<file path="src/rtl/perf_event_counter_bank.sv">
// Bank of NUM_CH event counters (wrap or saturate) with an atomic snapshot shadow bank and indexed read.
// Define PERF_OVF_IRQ_EN to build the sticky per-channel overflow flags and irq_o.
module perf_event_counter_bank #(
    parameter int NUM_CH   = 8,
    parameter int CNT_W    = 32,
    parameter int INC_W    = 2,
    parameter int SAT_MODE = 0,
    localparam int IDX_W   = (NUM_CH > 1) ? $clog2(NUM_CH) : 1
) (
    input  logic                    clk,
    input  logic                    rst,
    input  logic                    en_i,
    input  logic                    clr_i,
    input  logic [NUM_CH*INC_W-1:0] evt_inc_i,
    input  logic                    snap_req_i,
    input  logic                    rd_req_i,
    input  logic [IDX_W-1:0]        rd_idx_i,
    output logic                    rd_valid_o,
    output logic [CNT_W-1:0]        rd_data_o,
    output logic                    rd_err_o,
    output logic                    snap_valid_o,
    output logic [NUM_CH-1:0]       ovf_o,
    output logic                    irq_o
);

    typedef enum logic {EMPTY, VALID} snap_state_e;

    snap_state_e      state_q, state_d;
    logic [CNT_W-1:0] cnt_q    [NUM_CH];
    logic [CNT_W-1:0] cnt_d    [NUM_CH];
    logic [CNT_W-1:0] shadow_q [NUM_CH];
    logic [CNT_W:0]   sum      [NUM_CH];
    logic             rd_valid_q, rd_err_q, rd_err;
    logic [CNT_W-1:0] rd_data_q;

    // The extra top bit of each sum is the channel's carry-out (overflow event).
    always_comb begin
        for (int k = 0; k < NUM_CH; k++) begin
            sum[k]   = {1'b0, cnt_q[k]} + (CNT_W+1)'(evt_inc_i[k*INC_W +: INC_W]);
            cnt_d[k] = cnt_q[k];
            if (clr_i) begin
                cnt_d[k] = '0;
            end else if (en_i) begin
                if (SAT_MODE != 0 && sum[k][CNT_W]) cnt_d[k] = '1;
                else                                cnt_d[k] = sum[k][CNT_W-1:0];
            end
        end
    end

    always_comb begin
        state_d = state_q;
        unique case (state_q)
            EMPTY:   if (snap_req_i) state_d = VALID;
            VALID:   state_d = VALID;
            default: state_d = EMPTY;
        endcase
    end

    assign rd_err = (state_q == EMPTY) || (int'(rd_idx_i) >= NUM_CH);

    always_ff @(posedge clk or negedge rst) begin
        if (!rst) begin
            state_q    <= EMPTY;
            rd_valid_q <= 1'b0;
            rd_err_q   <= 1'b0;
            rd_data_q  <= '0;
            for (int k = 0; k < NUM_CH; k++) begin
                cnt_q[k]    <= '0;
                shadow_q[k] <= '0;
            end
        end else begin
            state_q    <= state_d;
            rd_valid_q <= rd_req_i;
            rd_err_q   <= rd_req_i & rd_err;
            if (rd_req_i) begin
                rd_data_q <= rd_err ? '0 : shadow_q[rd_idx_i];
            end
            for (int k = 0; k < NUM_CH; k++) begin
                cnt_q[k] <= cnt_d[k];
                // Capture pre-edge live values; this cycle's inc/clr are not seen.
                if (snap_req_i) shadow_q[k] <= cnt_q[k];
            end
        end
    end

    assign rd_valid_o   = rd_valid_q;
    assign rd_err_o     = rd_err_q;
    assign rd_data_o    = rd_data_q;
    assign snap_valid_o = (state_q == VALID);

`ifdef PERF_OVF_IRQ_EN
    logic [NUM_CH-1:0] ovf_evt, ovf_d, ovf_q;
    logic              irq_q;

    always_comb begin
        for (int k = 0; k < NUM_CH; k++) begin
            ovf_evt[k] = en_i & ~clr_i & sum[k][CNT_W];
        end
    end

    // A snapshot clears the flags, but an overflow in the same cycle wins.
    assign ovf_d = (snap_req_i ? '0 : ovf_q) | ovf_evt;

    always_ff @(posedge clk or negedge rst) begin
        if (!rst) begin
            ovf_q <= '0;
            irq_q <= 1'b0;
        end else begin
            ovf_q <= ovf_d;
            irq_q <= |ovf_d;
        end
    end

    assign ovf_o = ovf_q;
    assign irq_o = irq_q;
`else
    assign ovf_o = '0;
    assign irq_o = 1'b0;
`endif

endmodule

</file>
<file path="config.mk">
export PLATFORM = ihp-sg13g2
export DESIGN_NAME = perf_event_counter_bank
export DESIGN_NICKNAME = d
export VERILOG_FILES = /design/src/rtl/perf_event_counter_bank.sv
export SDC_FILE = /design/constraint.sdc
export NUM_CORES = 1
export LEC_CHECK = 0
export BUFFER_PORTS_ARGS = -buffer_cell sg13g2_buf_2
export CORE_UTILIZATION = 40
export DETAILED_ROUTE_END_ITERATION = 8
export HOLD_SLACK_MARGIN = 0.1
export PLACE_DENSITY = 0.58
export SLEW_MARGIN = 20
export SYNTH_ARGS = -nofsm -noshare
export SYNTH_HDL_FRONTEND = slang
export SYNTH_SLANG_ARGS = --single-unit
</file>
<file path="constraint.sdc">
create_clock -name clk -period 4.01 [get_ports clk]
set_input_delay 0.401 -clock clk [delete_from_list [all_inputs] [get_ports clk]]
set_output_delay 0.401 -clock clk [all_outputs]
set_load 0.02 [all_outputs]
</file>
# Word-level counts from Yosys, hierarchy flattened
# Cells that the tools add are included.
# Widths: inputs -> output; s select.
# word_totals
ff_bits,547
in_bits,25
elab_cells,55
# classes
n_addsub,8
n_lt_le_gt_ge,1
muxes,22
bitwise,3
n_reduce_logical,1
# ops
op,n
$mux 32,19
$add 32x2->32,8
$bmux 32 s3,1
$ge 4x4->1 const B,1
$not 3->4,1
$pmux 1 s2,1
$reduce_bool 2->1,1
$and 1x1->1,1
$mux 1,1
$not 1->1,1

# Depth between registers and ports, before layout
# Gate-level depths: netlist of run 1.
# logic_depth
word_depth,5
mapped_depth,10
ltp_nobuf,5

# Worst setup path before layout of run 1
# No wires, ideal clock.
# synth_path
kind,input-to-reg
start,input port rd_idx_i[2]
end,"register rd_data_q[21], in the netlist rd_data_o[21]"
setup_time_ns,0.126
t_arrival_ns,1.301
slack_ns,2.582
stages,7
path_buffers,3
cell_sequence,buf_1 buf_2 buf_2 mux4_1 nor2b_1 a21oi_1 o21ai_1
# synth_via
elab_chain_len,5
# synth_lines
element,line,text
start: declaration,17,"input logic [IDX_W-1:0] rd_idx_i,"
$not 3->4 (implied by the code),76,rd_data_q <= rd_err ? '0 : shadow_q[rd_idx_i];
$bmux 32 s3,76,
$mux 32 (implied by the code) (2 in a row),76,
$mux 32,76,
end signal: assignment,76,
end: declaration,34,logic [CNT_W-1:0] rd_data_q;
# Every way passes these cells. The select of a mux whose other input is x is not followed.
# A chain may end at the register's enable or synchronous reset.

# Worst setup path in the final report of run 1
# layout_path
start,register cnt_q[35] in the netlist's numbering
end,register cnt_q[54] in the netlist's numbering
# layout_via
elab_chain_len,3
# layout_lines
element,line,text
start: declaration,29,logic [CNT_W-1:0] cnt_q [NUM_CH];
start signal: indexed assignment,79,cnt_q[k] <= cnt_d[k];
$add 32x2->32,39,"sum[k] = {1'b0, cnt_q[k]} + (CNT_W+1)'(evt_inc_i[k*INC_W +: INC_W]);"
$mux 32,43,end else if (en_i) begin
$mux 32,41,if (clr_i) begin
# Every way passes these cells. The select of a mux whose other input is x is not followed.

==> results.md, run 1 <==
* Number of max-fanout violations in the final report at 1
* Critical Path Start Type: flip-flop
* Post-synthesis cell type count at 39
* Number of buffers inserted for hold repair after clock tree synthesis at 0
* Transition time at the pin with the least slew margin at 0.635 ns
* Reg clk slew, reported paths at 0.02 ns
* Total GRT Usage at 8.13%
* Ports placed on the boundary at 69
* Largest net degree at the start of global routing at 17
* Horizontal extent of the die at a little under 400 um
* Post-Route Skew at roughly 0.0087 ns
* Max-capacitance violation count at 0
* Portion of the post-synthesis area used by sequential elements at 53.8%
* Post-cts repair resize count at 0
* Worst Path Class, Setup: reg2reg
* Time the final worst path needs with I/O delays and setup at around 2.1 ns
* Number of DRC violations after detailed routing at 0
* Number of iterations in the first detailed-routing pass at 5
* Cell at the root of the clock tree: buf_16
* Number of clock sinks at 547
* Total die area at 150,000 um2
* Rows at around 90
* Status: finished with violations
* Worst Hold Slack at 0.287 ns
* RSZ-0062 raised after global routing: no
* CORE AREA at 123,000 um2
* Final-report setup violation count at 0
* Post-CTS Repair Setup Buffers at 0
* Number of CTS-inserted buffers at 86
* Final TNS setup at 0 ns
* Clock tree from TritonCTS: built
* Number of global-route vias before repair at 18,635
* Ant. Diodes at 0
* Setup slack at placement at 1.80 ns
* Number of vias in the routed layout at between 15,000 and 20,000
* Cell types with the largest area share after synthesis: dfrbpq_1 54%, mux2_1 9.7%, mux4_1 4.9%
* Maximum root-to-sink buffer count at 3
* Relative area change from synthesis to final layout at 7.35%
* Cell area reported after detailed placement at 49,000 um2
* Maximum fanout count along the critical path at 8
* Cell type with the largest total area after synthesis: dfrbpq_1
* Sort of element at the end of the critical path: flip-flop
* Fin crit share at a little over half
* Number of input and output port buffers inserted at 59
* Worst min-delay path class: reg2reg
* Total grt overflow at 0
* Top achievable clock speed at 0.476 GHz
* IR drop worst, VDD at 3.14 mV
* DP HPWL at 73.3 mm
* Post-synthesis instance area at 49,800 um2
* First-pass GRT wire length at 142 mm
* Initial core utilization at 40.7%
* Starting DRT DRC Count at 868
* Warnings, synthesis at 1
* Number of well-tap cells placed at 0
* Max Slew Vio Count at 0
* Number of synthesized register bits at around 550
* Average wire per standard cell at 37.0 um
* Fin area at 53,500 um2
* Number of antenna-violating nets in the routed design at 0
* Leak Pwr at 4680 nW
* PD cells at 247 nW/um2
* Data arrival time of the worst path at about 2.3 ns
* Mean instance size in the synthesized netlist at approximately 20 um2
* Hold Vio Cnt, Final at 0
* Filler cell count at just under 7,000
* Via/cell ratio at 7.02
* Headroom to the max-slew limit at 74.7%
* Total Routed Length at approximately 94 mm
* Required time reported for the critical path endpoint at 4.22 ns
* Share of final-layout standard cells stronger than drive strength 1 at 7.12%
* Initial antenna violation count at 0
* H-tree level count at 4
* Instance count of the mapped netlist at 2,483
* Synth top area share at 53.8%
* Most common cell after layout, fill and taps aside: dfrbpq_1
* Smallest setup slack after layout at between 1.5 and 2 ns
* Violated checks: fanout limit
* Final design utilization at 43.6%
* Commonest non-fill, non-tap cells in the layout: 547 x dfrbpq_1, 267 x mux2_1, 249 x buf_1, 203 x nor2_1
* Die height at between 300 and 400 um
* Clock latency of the later-clocked register in the worst-skew pair at 0.34 ns
* GP Congestion at 0.484
* Net total in the final layout at approximately 2,600
## power by group
part / total [mW] / switching, mW / internal [mW]
clock: 5.25 / 1.70 / 3.54
combinational: 0.482 / 0.274 / 0.208
sequential: 7.49 / 0.0347 / 7.46
## routing by layer
| metal | GRT usage [%] | up-vias | wire (um) |
|---|---|---|---|
| Metal1 | - | 9123 | - |
| Metal3 | 13.8 | 283 | 44100 |
| Metal4 | 0.0749 | 2 | 1620 |
| Metal5 | 0 | - | 9 |
| Metal2 | 19.1 | 8518 | 48700 |
## path summary, 6_finish.rpt
path / slack, ns / from / end / depth (start not counted)
min in group asynchronous: 0.38 / rst / shadow_q[87] / 1
setup / recovery: 1.91 / cnt_q[35] / cnt_q[54] / 7
hold reg to reg: 0.29 / rd_data_o[16] / rd_data_o[16] / 2
hold / removal: 0.29 / rd_data_o[16] / rd_data_o[16] / 2
setup reg to reg: 1.91 / cnt_q[35] / cnt_q[54] / 7
max in group asynchronous: 2.48 / rst / cnt_q[173] / 6
## cells in the mapped netlist
master / n
a21o_1: 10
a21oi_1: 104
a21oi_2: 6
a221oi_1: 1
a22oi_1: 1
and2_1: 44
and3_1: 15
and4_1: 24
buf_1: 221
buf_16: 5
buf_2: 85
buf_4: 21
buf_8: 13
dfrbpq_1: 547
inv_1: 58
inv_2: 1
mux2_1: 267
mux2_2: 1
mux4_1: 64
nand2_1: 92
nand2b_1: 35
nand3_1: 90
nand3b_1: 9
nand4_1: 102
nor2_1: 203
nor2b_1: 44
nor3_1: 36
nor3_2: 4
nor4_1: 25
nor4_2: 7
o21ai_1: 105
or2_1: 6
or2_2: 1
or3_1: 54
or3_2: 2
or4_1: 2
tielo: 1
xnor2_1: 72
xor2_1: 105
## stage by stage
| step | cells | power (mW) |
|---|---|---|
| final | 2555 | 13.2 |
| after global routing | 2555 | 13.5 |
| after CTS | 2555 | 13.3 |
| after detailed placement | 2457 | 8.04 |
| after global placement | 2457 | 8.03 |
| after floorplan | 2491 | 7.85 |
## flip-flops by register name, summed over array words and instances (netlist names)
signal	cells
cnt_q	256
rd_valid_o	1
shadow_q	256
rd_err_o	1
rd_data_o	32
snap_valid_o	1
## critical path, stage by stage (launching register included)
cell	delay, ns
dfrbpq_1	0.23
nand3_1	0.24
nor4_2	0.40
nand4_1	0.46
buf_1	0.23
buf_1	0.16
or3_1	0.17
a21oi_1	0.08
## cell type report
class	instances	area (um2)	share of cell area (%)
Clock buffer	98	4450	8.31
Timing Repair Buffer	311	2370	4.43
Tie cell	9	65.3	0.122
Multi-Input combinational cell	1531	19500	36.4
Sequential cell	547	26800	50.1
Inverter	59	323	0.604
## cell families (layout without fill, tap and decap cells)
| family | Yosys count | count (layout) | synth area share [%] |
|---|---|---|---|
| compound gates | 227 | 227 | 4.29 |
| xor+xnor | 177 | 177 | 5.16 |
| buf+inv | 404 | 468 | 7.10 |
| flops | 547 | 547 | 53.8 |
| mux | 332 | 332 | 14.7 |
| other cells | 1 | 9 | 0.0146 |
| simple gates | 795 | 795 | 15.0 |
Power figures use the tool's default switching activity.
==> run 2: changes to the inputs <==
==> constraint.sdc (replaced) <==
create_clock -name clk -period 2.15 [get_ports clk]
set_input_delay 0.215 -clock clk [delete_from_list [all_inputs] [get_ports clk]]
set_output_delay 0.215 -clock clk [all_outputs]
set_load 0.02 [all_outputs]
==> run 2 against run 1 <==
The flow still finishes with violations (fanout limit). Via count grew 1.1%. Global-route usage grew 0.25 points. Utilization grew 0.43 points. Sequential share of layout area shrank 0.48 points. First-iteration DRC count grew 34%. Total power grew 87%. Hold slack lost 0.13 ns. Final area grew 0.98%. Largest power group unchanged.
==> results.md, run 2 (synthesis results as in run 1) <==
* Status: finished with violations (unchanged)
* Violated checks: fanout limit (unchanged)
* Sort of element at the end of the critical path: flip-flop (unchanged)
* Fin crit share at between 80% and 90%
* Number of cells on the worst reg-to-reg path at 6 (was 7)
* PD cells at 458 nW/um2 (was 247 nW/um2)
* Initial core utilization at 40.7% (unchanged)
* RSZ-0062 raised after global routing: no (unchanged)
* Post-cts repair resize count at 0 (unchanged)
* Number of max-fanout violations in the final report at 1 (unchanged)
* Data arrival time of the worst path at 1.97 ns (was 2.31 ns)
* Critical Path Slowest Stage Cell: dlygate4sd3_1 (was nand4_1)
* Share of total power consumed by net switching at 15.3% (was 15.2%)
* Max-capacitance violation count at 0 (unchanged)
* Ant. Diodes at 0 (unchanged)
* Maximum root-to-sink buffer count at 3 (unchanged)
* GP Congestion at 0.481 (was 0.484)
* Clock tree from TritonCTS: built (unchanged)
* Final design utilization at 44.1% (was 43.6%)
* Average wire per standard cell at 37.2 um (was 37.0 um)
* Final TNS setup at 0 ns (unchanged)
* Most numerous cell on the critical path: buf_1 (unchanged)
* Total die area at 150,000 um2 (unchanged)
* Relative area change from synthesis to final layout at 8.40% (was 7.35%)
* Final cell count without fillers at 2,604 (was 2,555)
* Most common cell after layout, fill and taps aside: dfrbpq_1 (unchanged)
* Smallest setup slack after layout at 0.376 ns (was 1.91 ns)
* Total Routed Length at 96.8 mm (was 94.4 mm)
* Worst min-delay path class: in2reg (was reg2reg)
* Worst hold path cell count at 4 (was 2)
* Cell at the root of the clock tree: buf_16 (unchanged)
* Time the final worst path needs with I/O delays and setup at 1.77 ns
* Post-Route Skew at 0.0111 ns (was 0.00870 ns)
* Fin area at 54,000 um2 (was 53,500 um2)
* Post-CTS Repair Setup Buffers at 0 (unchanged)
* Fraction of power consumed by the clock network at 39.7% (about the same)
* Total GRT Usage at 8.38% (was 8.13%)
* Filler cell count at 6,907 (was 6,849)
* Rows at 92 (unchanged)
* Starting DRT DRC Count at 1,160 (was 868)
* Top achievable clock speed at 0.564 GHz
* Setup slack at placement at 0.362 ns (was 1.80 ns)
* Largest net degree at the start of global routing at 17 (unchanged)
* Clock latency of the later-clocked register in the worst-skew pair at 0.34 ns (about the same)
* Placed Cells incl. Taps at 2,498 (was 2,457)
* Post-layout power at 24.7 mW (was 13.2 mW)
* Part of the total power dissipated in combinational logic at 3.8% (was 3.6%)
* Number of iterations in the first detailed-routing pass at 5 (unchanged)
* Ports placed on the boundary at 69 (unchanged)
* Number of CTS-inserted buffers at 86 (unchanged)
* Delay of the slowest cell on the worst path at 0.35 ns (was 0.46 ns)
* Cell area reported after detailed placement at 49,400 um2 (was 49,000 um2)
* Headroom to the max-slew limit at 78.4% (was 74.7%)
* Worst Path Class, Setup: in2reg (was reg2reg)
* Total grt overflow at 0 (unchanged)
* Share of final-layout standard cells stronger than drive strength 1 at 8.10% (was 7.12%)
* Number of vias in the routed layout at 18,118 (was 17,926)
* IR drop worst, VDD at 8.10 mV (was 3.14 mV)
* Maximum fanout count along the critical path at 8 (unchanged)
* Switch Pwr at 3.77 mW (was 2.01 mW)
* Reg clk slew, reported paths at 0.02 ns (about the same)
* Cells along the critical path: dlygate4sd3_1 > buf_2 > or2_1 > buf_1 > buf_1 > buf_1 > nand3_1 > or3_1 > a21oi_1 (was nand3_1 > nor4_2 > nand4_1 > buf_1 > buf_1 > or3_1 > a21oi_1)
* First-pass GRT wire length at 146 mm (was 142 mm)
* Critical Path Start Type: input port (was flip-flop)
* Final-report setup violation count at 0 (unchanged)
* Number of antenna-violating nets in the routed design at 0 (unchanged)
* Number of input and output port buffers inserted at 59 (unchanged)
* Number of DRC violations after detailed routing at 0 (unchanged)
* Leak Pwr at 4630 nW (was 4680 nW)
* Commonest non-fill, non-tap cells in the layout: 547 x dfrbpq_1, 267 x mux2_1, 261 x buf_1, 203 x nor2_1 (was 547 x dfrbpq_1, 267 x mux2_1, 249 x buf_1, 203 x nor2_1)
* H-tree level count at 4 (unchanged)
* Number of global-route vias before repair at 19,035 (was 18,635)
* DP HPWL at 75.3 mm (was 73.3 mm)
* Horizontal extent of the die at 388 um (unchanged)
* Number of clock sinks at 547 (unchanged)
* Number of buffers inserted for hold repair after clock tree synthesis at 8 (was 0)
* Worst Hold Slack at 0.162 ns (was 0.287 ns)
* Number of well-tap cells placed at 0 (unchanged)
* CORE AREA at 123,000 um2 (unchanged)
* Net total in the final layout at 2,619 (was 2,570)
* Required time reported for the critical path endpoint at 2.35 ns (was 4.22 ns)
* Total internal power at 20.9 mW (was 11.2 mW)
* Die height at 388 um (unchanged)
* Transition time at the pin with the least slew margin at 0.542 ns (was 0.635 ns)
* Via/cell ratio at 6.96 (was 7.02)
* Max Slew Vio Count at 0 (unchanged)
* Flop pwr share at 56.6% (about the same)
* Hold Vio Cnt, Final at 0 (unchanged)
* Initial antenna violation count at 0 (unchanged)
## run 2: changes by cell type in the layout (fill, tap and decap cells not counted), sizes merged
| cell | before | now |
|---|---|---|
| buf | 409 | 450 |
| dlygate4sd3 | 0 | 8 |
## run 2: path summary, 6_finish.rpt
path                          startpoint             to  slack, ns
setup / recovery                   clr_i      cnt_q[71]       0.38
hold / removal              evt_inc_i[6]     cnt_q[128]       0.16
setup reg to reg              cnt_q[131]     cnt_q[155]       0.38
hold reg to reg            rd_data_o[19]  rd_data_o[19]       0.28
max in group asynchronous            rst   rd_data_o[1]       1.16
min in group asynchronous            rst  shadow_q[216]       0.39
## run 2: routing by layer
layer,vias to the layer above,GRT usage (%),wire (um)
Metal5,-,0,24
Metal4,2,0.341,2590
Metal3,351,14.0,44900
Metal2,8547,19.7,49300
Metal1,9218,-,-
## run 2: cell type report
type                    count  area [um2]  share of cell area (%)
clock buffers              98        4450                    8.23
tie cells                   9        65.3                   0.121
repair buffers            360        2890                    5.36
flip-flops and latches    547       26800                    49.6
multi-input cells        1531       19500                    36.1
inverters                  59         323                   0.598
## run 2: power groups by stage
stage / logic [mW] / registers (mW) / clock network (mW)
after floorplan: 0.590 / 14.1 / 0
after global placement: 0.914 / 14.1 / 0
after detailed placement: 0.928 / 14.1 / 0
after CTS: 0.941 / 14.0 / 9.85
after global routing: 1.01 / 14.0 / 10.2
final: 0.930 / 14.0 / 9.80
## run 2: critical path: cells and delay by family
| family | cells | cell delay, ns |
|---|---|---|
| buffers and inverters | 5 | 1.16 |
| and+or+nand+nor | 3 | 0.52 |
| AOI/OAI and AO/OA | 1 | 0.08 |
==> run 3: changes to the inputs <==
--- a/config.mk
+++ b/config.mk
@@ -5,11 +5,12 @@
 export SDC_FILE = /design/constraint.sdc
 export NUM_CORES = 1
 export LEC_CHECK = 0
+export ABC_AREA = 1
 export BUFFER_PORTS_ARGS = -buffer_cell sg13g2_buf_2
 export CORE_UTILIZATION = 40
 export DETAILED_ROUTE_END_ITERATION = 8
 export HOLD_SLACK_MARGIN = 0.1
-export PLACE_DENSITY = 0.58
+export PLACE_DENSITY = 0.6
 export SLEW_MARGIN = 20
 export SYNTH_ARGS = -nofsm -noshare
 export SYNTH_HDL_FRONTEND = slang
==> constraint.sdc (replaced) <==
create_clock -name clk -period 1.55 [get_ports clk]
set_input_delay 0.155 -clock clk [delete_from_list [all_inputs] [get_ports clk]]
set_output_delay 0.155 -clock clk [all_outputs]
set_load 0.02 [all_outputs]
==> run 3 against run 2 <==
The flow finishes with violations (fanout limit, setup timing). Critical path depth increased by 17. Non-clock buffer count rose by 632. Clock skew grew 0.0097 ns. Sequential share of layout area shrank 4.6 points. Global-route usage up 1.3 points. Critical endpoint is now cnt_q[5]. Largest power group unchanged.
==> results.md, run 3 <==
* Number of CTS-inserted buffers at 86 (unchanged)
* Cell area reported after detailed placement at 51,400 um2 (was 49,400 um2)
* Max-capacitance violation count at 0 (unchanged)
* Via/cell ratio at 6.01 (was 6.96)
* Reg clk slew, reported paths at 0.02 ns (about the same)
* Instance count of the mapped netlist at 2,947 (was 2,483)
* Endpoint of the worst hold-timing path: rd_valid_o (was cnt_q[128])
* Leading cell type by number of instances after synthesis: dfrbpq_1 (unchanged)
* Number of synthesized register bits at 547 (unchanged)
* Maximum fanout count along the critical path at 2 (was 8)
* Post-synthesis cell type count at 36 (was 39)
* Clock tree from TritonCTS: built (unchanged)
* Final design utilization at 52.0% (was 44.1%)
* Max Slew Vio Count at 0 (unchanged)
* Ant. Diodes at 0 (unchanged)
* PD cells at 588 nW/um2 (was 458 nW/um2)
* Net total in the final layout at 3,852 (was 2,619)
* Violated checks: fanout limit, setup timing (was fanout limit)
* Share of final-layout standard cells stronger than drive strength 1 at 19.9% (was 8.10%)
* IR drop worst, VDD at 12.4 mV (was 8.10 mV)
* Top achievable clock speed at roughly 0.44 GHz
* Number of vias in the routed layout at 23,075 (was 18,118)
* Time the final worst path needs with I/O delays and setup at 2.26 ns
* Post-synthesis instance area at 46,600 um2 (was 49,800 um2)
* Total grt overflow at 0 (unchanged)
* Data arrival time of the worst path at 2.47 ns (was 1.97 ns)
* Smallest setup slack after layout at -0.707 ns (was 0.376 ns)
* Register-to-register path setup slack at -0.71 ns (was 0.38 ns)
* Number of DRC violations after detailed routing at 0 (unchanged)
* Average wire per standard cell at 27.9 um (was 37.2 um)
* Clock latency of the later-clocked register in the worst-skew pair at 0.35 ns (was 0.34 ns)
* H-tree level count at 4 (unchanged)
* Most common cell after layout, fill and taps aside: buf_1 (was dfrbpq_1)
* Number of input and output port buffers inserted at 59 (unchanged)
* Number of cells on the worst reg-to-reg path at 26 (was 6)
* Headroom to the max-slew limit at 87.2% (was 78.4%)
* DP HPWL at 79.0 mm (was 75.3 mm)
* Number of iterations in the first detailed-routing pass at 4 (was 5)
* Final-report setup violation count at 148 (was 0)
* Hold Vio Cnt, Final at 0 (unchanged)
* Ports placed on the boundary at 69 (unchanged)
* Number of global-route vias before repair at 23,895 (was 19,035)
* Total GRT Usage at 9.71% (was 8.38%)
* RSZ-0062 raised after global routing: yes (was no)
* Number of clock sinks at 547 (unchanged)
* Transition time at the pin with the least slew margin at 0.320 ns (was 0.542 ns)
* Leak Pwr at 3800 nW (was 4630 nW)
* Post-Route Skew at 0.0208 ns (was 0.0111 ns)
* Relative area change from synthesis to final layout at 28.0% (was 8.40%)
* Post-synth top cells: 547 x dfrbpq_1, 390 x inv_1, 340 x o21ai_1, 323 x nor2_1, 275 x a21oi_1 (was 547 x dfrbpq_1, 267 x mux2_1, 221 x buf_1, 203 x nor2_1)
* Horizontal extent of the die at 376 um (was 388 um)
* Sort of element at the end of the critical path: flip-flop (unchanged)
* Synth top area share at 57.5% (was 53.8%)
* Largest net degree at the start of global routing at 17 (unchanged)
* Cell type with the largest total area after synthesis: dfrbpq_1 (unchanged)
* Required time reported for the critical path endpoint at 1.76 ns (was 2.35 ns)
* GP Congestion at 0.497 (was 0.481)
* Cell at the root of the clock tree: buf_16 (unchanged)
* Post-synth top flop: dfrbpq_1 (unchanged)
* Critical Path Start Type: flip-flop (was input port)
* Setup slack at placement at -0.694 ns (was 0.362 ns)
* Initial antenna violation count at 0 (unchanged)
* Worst min-delay path class: in2reg (unchanged)
* Number of antenna-violating nets in the routed design at 0 (unchanged)
* Worst Path Class, Setup: reg2reg (was in2reg)
* Starting DRT DRC Count at 1,074 (was 1,160)
* Cell types with the largest area share after synthesis: dfrbpq_1 58%, o21ai_1 6.6%, a21oi_1 5.4% (was dfrbpq_1 54%, mux2_1 9.7%, mux4_1 4.9%)
* Commonest non-fill, non-tap cells in the layout: 719 x buf_1, 534 x dfrbpq_1, 340 x o21ai_1, 339 x inv_1, 258 x a21oi_1 (was 547 x dfrbpq_1, 267 x mux2_1, 261 x buf_1, 203 x nor2_1)
* Number of well-tap cells placed at 0 (unchanged)
* Rows at 89 (was 92)
* Initial core utilization at 40.6% (was 40.7%)
* Warnings, synthesis at 1 (unchanged)
* First-pass GRT wire length at 164 mm (was 146 mm)
* Worst hold path cell count at 2 (was 4)
* Mean instance size in the synthesized netlist at 15.8 um2 (was 20.1 um2)
* Fin area at 59,600 um2 (was 54,000 um2)
* Portion of the post-synthesis area used by sequential elements at 57.5% (was 53.8%)
* Total die area at 142,000 um2 (was 150,000 um2)
* HP Start: rd_req_i (was evt_inc_i[6])
* Total Routed Length at 107 mm (was 96.8 mm)
* Die height at 376 um (was 388 um)
* Capture instance of the worst register-to-register path: cnt_q[5] (was cnt_q[155])
* Filler cell count at 6,410 (was 6,907)
* CORE AREA at 115,000 um2 (was 123,000 um2)
* Status: finished with violations (unchanged)
* R2r startpoint: cnt_q[0] (was cnt_q[131])
* Maximum root-to-sink buffer count at 3 (unchanged)
* Fin crit share at 146%
* Number of max-fanout violations in the final report at 1 (unchanged)
-- run 3: cell count changes after synthesis, moves of 83 or more --
cell and change:
nor2_1 +120, o21ai_1 +235, nand2_1 +172, a21oi_1 +171, mux2_1 -218, inv_1 +332
nor3_1 +161, xor2_1 -98, buf_2 -83
-- run 3: cell families (layout without fill, tap and decap cells) --
logic type,count (synthesis),after routing,synth area share [%]
AND/OR/NAND/NOR,1106,1106,19.8
buffers and inverters,607,1489,8.08
other,1,9,0.0156
flip-flops,547,547,57.5
XOR/XNOR,7,7,0.218
AO/OA/AOI/OAI,629,629,12.4
multiplexers,50,50,1.95
-- run 3: cell type report --
type,count,area (um2),area share [%]
tie,9,65.3,0.110
multi-input combinational,1792,17500,29.4
sequential,547,26800,45.0
inverter,399,2340,3.93
timing repair buffer,992,8410,14.1
clock buffer,98,4450,7.46
-- run 3: worst max-delay path, stage by stage (launching register included) --
cell and delay (ns):
dfrbpq_2 0.19, nand2_2 0.06, o21ai_1 0.13, nand4_1 0.18, buf_1 0.11, buf_1 0.07
buf_1 0.06, buf_1 0.06, buf_1 0.06, buf_1 0.07, buf_1 0.06, buf_1 0.06
buf_1 0.06, buf_1 0.06, buf_1 0.07, buf_1 0.07, buf_1 0.06, buf_1 0.06
buf_1 0.06, buf_1 0.07, buf_1 0.06, buf_1 0.07, buf_1 0.07, buf_2 0.09
nor2_2 0.07, nor2_2 0.04, nor3_2 0.08
-- run 3: how the worst max path moves through the flow --
stage,from,slack [ns],endpoint,depth (start not counted)
floorplan,cnt_q[0],-0.41,cnt_q[31],14
global placement,en_i,-0.66,cnt_q[63],17
detailed placement,en_i,-0.69,cnt_q[63],17
CTS,cnt_q[0],-0.51,cnt_q[30],18
global route,cnt_q[0],-0.82,cnt_q[30],18
finish,cnt_q[0],-0.71,cnt_q[5],26
-- run 3: what timing repair did --
item | CTS | global route
hold buffers | 8 | 0
endpoints found under the setup margin | 142 | 200
hold endpoints to repair | 8 | 0
setup buffers | 290 | 230
pin swaps | 99 | 174
gates resized for setup | 185 | 298
-- run 3: report_power, final --
part           switching (mW)  total [mW]  internal (mW)
clock network            4.47        13.6           9.17
logic                    1.16        1.75          0.590
registers               0.123        19.6           19.5
-- run 3: metal layers --
layer	routed length (um)	track usage, %	up-vias
Metal5	9	0	-
Metal4	2910	0.406	2
Metal3	47700	15.6	444
Metal2	56300	23.6	10778
Metal1	-	-	11851
-- run 3: per-stage QoR --
stage          hold slack, ns  TNS [ns]  instances  total power, mW
6_report                0.133    -42.30       3837             35.0
5_1_grt                 0.110    -63.78       3837             35.8
4_1_cts                 0.102    -33.03       3876             35.1
3_5_place_dp            0.277    -54.47       3518             21.4
3_3_place_gp            0.277    -48.13       3514             21.4
2_1_floorplan           0.187    -10.28       2955             20.5
